<file path="config.mk">
export PLATFORM = asap7
export DESIGN_NAME = dev_port_fifo
export DESIGN_NICKNAME = d
export VERILOG_FILES = /design/src/rtl/dev_port_fifo.sv
export SDC_FILE = /design/constraint.sdc
export NUM_CORES = 1
export LEC_CHECK = 0
export ABC_CLOCK_PERIOD_IN_PS = 810
export BUFFER_PORTS_ARGS = -buffer_cell BUFx2_ASAP7_75t_R
export CORE_AREA = 1 1 18 18.2
export CORNER = TC
export DETAILED_ROUTE_END_ITERATION = 7
export DIE_AREA = 0 0 19 19.2
export PLACE_DENSITY = 0.85
export RECOVER_POWER = 100
export SYNTH_ARGS = -nofsm -noshare
export SYNTH_HDL_FRONTEND = slang
export SYNTH_SLANG_ARGS = --single-unit
export TNS_END_PERCENT = 20
</file>
<file path="constraint.sdc">
# times in ps, capacitances in fF
create_clock -name clk -period 810 [get_ports clk]
set_input_delay 40.5 -clock clk [delete_from_list [all_inputs] [get_ports clk]]
set_output_delay 40.5 -clock clk [all_outputs]
set_load 1 [all_outputs]
</file>
<file path="src/rtl/dev_port_fifo.sv">
// Per-device port buffer: TX FIFO from the agent toward the bus, and an
// address-filtered RX FIFO from the bus toward the agent. Both FIFOs are FWFT.
module dev_port_fifo #(
  parameter int unsigned pckg_sz   = 16,
  parameter int unsigned depth     = 8,
  parameter logic [7:0]  id        = 8'h00,
  parameter logic [7:0]  broadcast = 8'hFF
) (
  input  logic                         clk,
  input  logic                         reset,
  input  logic                         wr,
  input  logic [pckg_sz-1:0]           wr_data,
  output logic                         pndng,
  output logic [pckg_sz-1:0]           D_pop,
  input  logic                         pop,
  input  logic                         push,
  input  logic [pckg_sz-1:0]           D_push,
  input  logic                         rd,
  output logic                         rx_valid,
  output logic [pckg_sz-1:0]           rd_data,
  output logic [$clog2(depth+1)-1:0]   tx_count,
  output logic [$clog2(depth+1)-1:0]   rx_count,
  output logic                         tx_ovf,
  output logic                         rx_ovf,
  output logic                         tx_unf
);

  localparam int unsigned AW = $clog2(depth);
  localparam int unsigned CW = $clog2(depth+1);

  logic [pckg_sz-1:0] r_tx_mem [depth];
  logic [AW-1:0]      r_tx_wp;
  logic [AW-1:0]      r_tx_rp;
  logic [CW-1:0]      r_tx_cnt;
  logic               r_tx_ovf;
  logic               r_tx_unf;

  logic [pckg_sz-1:0] r_rx_mem [depth];
  logic [AW-1:0]      r_rx_wp;
  logic [AW-1:0]      r_rx_rp;
  logic [CW-1:0]      r_rx_cnt;
  logic               r_rx_ovf;

  logic w_tx_empty, w_tx_full, w_tx_pop_ok, w_tx_wr_ok;
  logic w_rx_empty, w_rx_full, w_rx_rd_ok, w_rx_wr_ok, w_rx_match;

  always_comb begin
    w_tx_empty  = (r_tx_cnt == '0);
    w_tx_full   = (r_tx_cnt == CW'(depth));
    w_tx_pop_ok = pop && !w_tx_empty;
    // A full FIFO still accepts a write when the head leaves in the same cycle.
    w_tx_wr_ok  = wr && (!w_tx_full || w_tx_pop_ok);

    w_rx_empty  = (r_rx_cnt == '0);
    w_rx_full   = (r_rx_cnt == CW'(depth));
    w_rx_match  = push && ((D_push[pckg_sz-1 -: 8] == id) ||
                           (D_push[pckg_sz-1 -: 8] == broadcast));
    w_rx_rd_ok  = rd && !w_rx_empty;
    w_rx_wr_ok  = w_rx_match && (!w_rx_full || w_rx_rd_ok);
  end

  // Storage needs no reset: emptiness is tracked by the counters and masks the outputs.
  always_ff @(posedge clk) begin
    if (w_tx_wr_ok) r_tx_mem[r_tx_wp] <= wr_data;
    if (w_rx_wr_ok) r_rx_mem[r_rx_wp] <= D_push;
  end

  always_ff @(posedge clk) begin
    if (reset) begin
      r_tx_wp  <= '0;
      r_tx_rp  <= '0;
      r_tx_cnt <= '0;
      r_tx_ovf <= 1'b0;
      r_tx_unf <= 1'b0;
    end else begin
      if (w_tx_wr_ok)          r_tx_wp  <= r_tx_wp + AW'(1);
      if (w_tx_pop_ok)         r_tx_rp  <= r_tx_rp + AW'(1);
      if (wr && !w_tx_wr_ok)   r_tx_ovf <= 1'b1;
      if (pop && w_tx_empty)   r_tx_unf <= 1'b1;
      r_tx_cnt <= r_tx_cnt + CW'(w_tx_wr_ok) - CW'(w_tx_pop_ok);
    end
  end

  always_ff @(posedge clk) begin
    if (reset) begin
      r_rx_wp  <= '0;
      r_rx_rp  <= '0;
      r_rx_cnt <= '0;
      r_rx_ovf <= 1'b0;
    end else begin
      if (w_rx_wr_ok)                r_rx_wp  <= r_rx_wp + AW'(1);
      if (w_rx_rd_ok)                r_rx_rp  <= r_rx_rp + AW'(1);
      if (w_rx_match && !w_rx_wr_ok) r_rx_ovf <= 1'b1;
      r_rx_cnt <= r_rx_cnt + CW'(w_rx_wr_ok) - CW'(w_rx_rd_ok);
    end
  end

  always_comb begin
    pndng    = !w_tx_empty;
    D_pop    = w_tx_empty ? '0 : r_tx_mem[r_tx_rp];
    rx_valid = !w_rx_empty;
    rd_data  = w_rx_empty ? '0 : r_rx_mem[r_rx_rp];
    tx_count = r_tx_cnt;
    rx_count = r_rx_cnt;
    tx_ovf   = r_tx_ovf;
    rx_ovf   = r_rx_ovf;
    tx_unf   = r_tx_unf;
  end

endmodule

</file>
==> results.py, run 1 <==
metrics = {
    "logic_synthesis": {
        "synth.area.top_cells": "DFFHQNx1, AO21x1, OA211x2, NAND2x1, NOR2x1",
        "yosysMostFrequentCell": "DFFHQNx1",
        "yosysSeqAreaShare_pct": 44.2,
        "synth_commonest_cells": "DFFHQNx1, AO21x1, INVx1, NAND2x1, NOR2x1",
        "syn_inst": 1472,
        "avgSynthCellArea_um2": 0.128,
        "yosysUniqueCellTypes": 31,
        "netlist_area_um2": 188,
        "yosysWarnings": 1,
        "yosys.area.top_type": "DFFHQNx1",
        "async_flop_share_pct": 0,
        "synth_top_area_share_pct": 44.2,
        "syn_nets": 1512,
        "ys.flop_type": "DFFHQNx1",
        "ys_ff_latch": 285,
    },
    "route": {
        "avgRoutedWirePerCell_um": 2.06,
        "first_pass_iters": 4,
        "drtIter0Drc": 349,
        "viasPerCell": 7.49,
        "routed_wl_mm": 3.53,
        "drc": 0,
        "antenna_left": 0,
        "vias": 12800,
    },
    "clock_tree": {
        "worstSkewPairLatency_ps": 92,
        "cts_buffer_depth": 3,
        "cts_tree": "built",
        "cts_root_buf": "BUFx4",
        "clkTransAtPathRegs_ps": 15,
        "htreeDepth": 2,
        "cts_resized": 0,
        "cts_buffers": 34,
        "clock-sinks": 285,
    },
    "placement": {
        "dp_hpwl_mm": 2.19,
        "dp_slack_ps": 331,
        "place.port_buffers": 82,
        "gp_congestion": 0.558,
    },
    "final_layout": {
        "drive_gt1_share_pct": 27.7,
        "layout.nets": 1608,
        "final_core_util_pct": 70.3,
        "syn_to_final_growth_pct": 7.85,
        "antenna_cells": 0,
    },
    "die": {
        "coreArea_um2": 288,
        "die_area_um2": 365,
        "die_h_um": 19.2,
        "num_io_pins": 83,
        "die_w_um": 19,
        "start_util_pct": 65.2,
        "rows": 63,
    },
    "critical_path": {
        "crit_fanout": 79,
        "rr_worst_depth": 6,
        "worstSetupEndpointType": "output pin",
        "r2r_start": "rx_count[2]",
        "worstSetupPathType": "reg -> out",
        "startpoint_type": "register",
        "reg2reg_to": "r_rx_mem[2][8]",
        "crit_arrival_ps": 585,
        "cp.required_ps": 770,
        "crit_path_end": "rd_data[15]",
        "rrSetupSlack_ps": 341,
    },
    "global_routing": {
        "grt_max_degree": 80,
        "grtUsageTotal_pct": 11.6,
        "grt_pass1_wl_mm": 5.64,
        "grt_pass1_vias": 11600,
        "grt-ovfl-total": 0,
    },
    "timing": {
        "timing.final.hold_violations": 0,
        "finalMaxSlewViolations": 51,
        "finalCritPeriodShare_pct": 77.2,
        "layout_min_cycle_time_ps": 625,
        "tightest_slew_ps": 430,
        "maxSlewHeadroom_pct": -34.5,
        "setup_ws_ps": 185,
        "rsz0062_at_grt": "false",
        "finalSetupViolations": 0,
        "timing.fmax_ghz": 1.60,
        "setup_tns_ps": 0,
        "clock-skew-final_ps": 6.58,
    },
    "power": {
        "cellLeakagePower_nw": 187,
        "ir_drop_uv": 2970,
        "power_w": 0.00131,
        "powerDensity_nw_per_um2": 6470,
    },
    "worst_hold_path": {
        "hold_path_class": "in -> reg",
    },
    "outcome": {
        "status": "finished with violations",
        "violations": "slew limit",
    },
    "job": {
        "maxCapViolCount": 0,
    },
}
==> cells in the final DEF, fill, tap and decap left out <==
cell,count
DFFHQNx1,284
AO21x1,183
BUFx2,173
INVx1,156
NAND2x1,156
NOR2x1,134
OA211x2,129
AND3x1,73
OR3x1,71
OAI21x1,44
AND2x2,42
OA21x2,31
BUFx8,30
AOI21x1,26
XNOR2x2,8
AND4x1,7
OR4x1,7
BUFx4,5
BUFx4f,5
OR2x2,3
XOR2x2,3
BUFx10,3
OR5x1,2
NAND3x1,2
AO21x2,2
FAx1,2
INVx3,2
BUFx6f,2
NOR3x1,1
AND5x1,1
DFFHQNx3,1
INVx5,1
BUFx3,1
==> kinds of logic after synthesis <==
kind of cell | after synthesis | share of synthesized area, %
and+or+nand+nor | 499 | 23.7
DFF | 285 | 44.2
xor gates and xnor gates | 11 | 0.938
AOI/OAI and AO/OA | 415 | 22.7
adders and majority gates | 2 | 0.217
buffers and inverters | 260 | 8.31
==> stage by stage <==
step	instances	area [µm²]	hold WS [ps]
after floorplan	1472	188	37.7
after global placement	1586	190	51.9
after detailed placement	1586	190	52.3
after CTS	1711	203	0.222
after global routing	1716	203	0.649
final	1716	203	3.97
==> registers in the layout (all words and copies together), names as in the netlist, named ones only <==
signal,flops
r_rx_mem,128
r_rx_rp,3
r_rx_wp,3
r_tx_mem,128
r_tx_rp,3
r_tx_wp,3
rx_count,4
rx_ovf,1
tx_count,4
tx_ovf,1
tx_unf,1
==> layer usage <==
| metal | track usage (%) | wire length, µm |
|---|---|---|
| M3 | 23.3 | 1670 |
| M4 | 2.34 | 375 |
| M6 | 0 | 0 |
| M7 | 0 | 0 |
| M5 | 2.13 | 87 |
| M2 | 29.0 | 1400 |
==> critical path, stage by stage (launching register included) <==
cell	delay [ps]
DFFHQNx1	219
BUFx6f	83
NAND2x1	18
OA211x2	44
OR3x1	34
AND3x1	21
BUFx2	20
==> how the worst min path moves through the flow <==
stage	end	slack [ps]	cells past startpoint	startpoint
4_1_cts	r_rx_mem[3][3]	0.2	3	D_push[3]
3_5_place_dp	r_rx_mem[7][8]	52	1	r_rx_mem[7][8]
5_1_grt	r_tx_mem[7][3]	0.6	4	wr_data[3]
6_report	r_tx_mem[7][3]	4	4	wr_data[3]
2_1_floorplan	rx_ovf	38	1	reset
3_3_place_gp	r_rx_mem[3][14]	52	1	r_rx_mem[3][14]
==> report_power, final <==
part	switching (W)	leakage (nW)	total [W]	internal, W
clock network	0.000144	10.5	0.000323	0.000179
registers	0.0000719	62.5	0.000581	0.000510
logic	0.000177	114	0.000408	0.000231
==> final cells by class <==
cell class	count	area (µm²)
clock buffer	55	7.83
clock inverter	3	0.248
fill	1453	85.7
inverter	156	6.82
multi-input combinational	927	88.9
sequential	285	83.1
tap	126	3.67
timing repair buffer	164	12.1
==> repair_timing <==
item	4_1_cts	5_1_grt
setup buffers	0	0
hold buffers	67	5
endpoints found under the hold margin	199	16
Note: power is estimated with default switching activity, not from simulation.
==> inputs of run 2 (changes only) <==
- ABC_CLOCK_PERIOD_IN_PS: 810 -> 524
- CORE_AREA: 1 1 18 18.2 -> 1 1 19.6 19.8
- DIE_AREA: 0 0 19 19.2 -> 0 0 20.6 20.8
- PLACE_DENSITY: 0.85 -> 0.75
- clock period: 810 -> 524 ps (I/O delays scaled with it)
==> run 2 against run 1 <==
- the flow now finishes without violations
- clock power up 53%
- sequential share of layout area shrank 0.59 points
- count of clock-buffer cells in the layout stayed put
- non-clock buffer count rose by 38
- cell area increased by 1.5%
- die area is 17% higher
- sequential power increased by 47%
- total power increased by 55%
- combinational power is 68% higher
- cell count rose by 2.8%
- via count rose by 0.31%
==> results.py, run 2 (same netlist as run 1, synthesis figures left out) <==
metrics = {
    "final_layout": {
        "stdcell_count": 1764,
        "antenna_cells": 0,
        "final_cell_mix": "DFFHQNx1, BUFx2, AO21x1",
        "reg_top3": "r_rx_mem: 128 flops, r_tx_mem: 128 flops",
        "drive_gt1_share_pct": 29.4,
        "final_common_cell": "DFFHQNx1",
        "layout.nets": 1646,
        "syn_to_final_growth_pct": 9.47,
    },
    "critical_path": {
        "slowest_delay_ps": 89,
        "crit_fanout": 33,
        "startpoint_type": "register",
        "worstSetupPathType": "reg -> out",
        "cp.required_ps": 498,
        "crit_arrival_ps": 438,
        "cp_slowest_cell": "INVx1",
        "worstSetupEndpointType": "output pin",
        "crit_chain": "BUFx3, INVx1, OA211x2, OR3x1, AND3x1, BUFx2",
    },
    "clock_tree": {
        "cts_buffers": 34,
        "postCtsHoldBufs": 96,
        "htreeDepth": 2,
        "cts_resized": 0,
        "clkTransAtPathRegs_ps": 15,
        "cts_root_buf": "BUFx4",
        "cts_setup_buffers": 0,
        "cts_tree": "built",
        "clock-sinks": 285,
        "cts_buffer_depth": 3,
        "worstSkewPairLatency_ps": 93,
    },
    "timing": {
        "clock-skew-final_ps": 7.10,
        "maxSlewHeadroom_pct": 13.4,
        "tightest_slew_ps": 277,
        "timing.final.hold_violations": 0,
        "finalCritPeriodShare_pct": 88.5,
        "finalMaxSlewViolations": 0,
        "rsz0062_at_grt": "false",
        "layout_min_cycle_time_ps": 464,
        "holdWs_ps": 3.48,
        "timing.fmax_ghz": 2.16,
        "setup_ws_ps": 60.3,
        "setup_tns_ps": 0,
        "finalSetupViolations": 0,
    },
    "route": {
        "wl_m3_mm": 1.69,
        "first_pass_iters": 4,
        "routed_wl_mm": 3.57,
        "vias": 12900,
        "wl_m2_mm": 1.43,
        "drtIter0Drc": 380,
        "wl_m4_um": 351,
        "antenna_left": 0,
        "avgRoutedWirePerCell_um": 2.02,
        "viasPerCell": 7.30,
        "drc": 0,
    },
    "power": {
        "powerDensity_nw_per_um2": 9880,
        "ir_drop_uv": 3090,
        "cellLeakagePower_nw": 191,
        "power_w": 0.00203,
    },
    "die": {
        "num_io_pins": 83,
        "die_area_um2": 428,
        "coreArea_um2": 345,
        "die_h_um": 20.8,
        "rows": 69,
        "die_w_um": 20.6,
        "start_util_pct": 54.5,
    },
    "placement": {
        "place.port_buffers": 82,
        "dp_slack_ps": 120,
        "dp_hpwl_mm": 2.19,
        "dp.cells": 1606,
        "gp_congestion": 0.561,
    },
    "global_routing": {
        "grt_max_degree": 129,
        "grtUsageTotal_pct": 10.0,
        "grt-ovfl-total": 0,
        "grt_pass1_wl_mm": 5.71,
        "grt_pass1_vias": 11900,
    },
    "worst_hold_path": {
        "hold_path_class": "in -> reg",
    },
    "job": {
        "maxCapViolCount": 0,
    },
    "outcome": {
        "status": "completed",
    },
}
==> run 2: cell count changes in the layout (fill, tap and decap cells not counted) <==
cell      change
DFFHQNx1      -1
INVx5         -1
BUFx24        +1
DFFHQNx3      +1
INVx3         -1
BUFx6f        +1
BUFx10        -2
BUFx2        +39
BUFx4f        -3
BUFx3         +2
==> run 2: worst paths after layout <==
| kind | start | to | slack [ps] | depth (start not counted) |
|---|---|---|---|---|
| worst max-delay path | register | rd_data[15] | 60 | 6 |
| worst min-delay path | wr_data[9] | r_tx_mem[6][9] | 3 | 4 |
| worst max register to register | rx_count[2] | r_rx_mem[7][10] | 112 | 7 |
| worst min register to register | r_rx_mem[1][14] | r_rx_mem[1][14] | 52 | 1 |
==> run 2: layout make-up <==
| class | count | area (µm²) |
|---|---|---|
| well taps | 138 | 4.02 |
| inverters | 156 | 6.82 |
| clock inverters | 1 | 0.0729 |
| repair buffers | 202 | 15.0 |
| flip-flops and latches | 285 | 83.2 |
| multi-input cells | 927 | 88.9 |
| clock buffers | 55 | 7.80 |
| fillers | 1802 | 139 |
==> run 2: worst max-delay path, delay by kind of cell, from the launching register on <==
family | cells | cell delay (ps)
buffers and inverters | 3 | 152
and+or+nand+nor | 2 | 52
DFF | 1 | 50
AOI/OAI and AO/OA | 1 | 80
==> run 2: per-stage QoR <==
| step | utilization (%) | area [µm²] |
|---|---|---|
| 2_1_floorplan | - | 188 |
| 3_3_place_gp | 55.4 | 191 |
| 3_5_place_dp | 55.4 | 191 |
| 4_1_cts | 59.7 | 206 |
| 5_1_grt | 59.6 | 206 |
| 6_report | 59.6 | 206 |
==> run 2: per-layer routing <==
layer / GRT usage, % / share of wire (%)
M7: 0 / 0
M2: 24.1 / 40
M5: 2.10 / 2.6
M4: 2.33 / 9.8
M3: 20.1 / 47
M6: 0 / 0
==> run 2: report_power, final <==
| part | total (W) | internal [W] | switching, W |
|---|---|---|---|
| Sequential | 0.000856 | 0.000788 | 0.0000677 |
| Clock | 0.000493 | 0.000274 | 0.000219 |
| Combinational | 0.000685 | 0.000365 | 0.000320 |
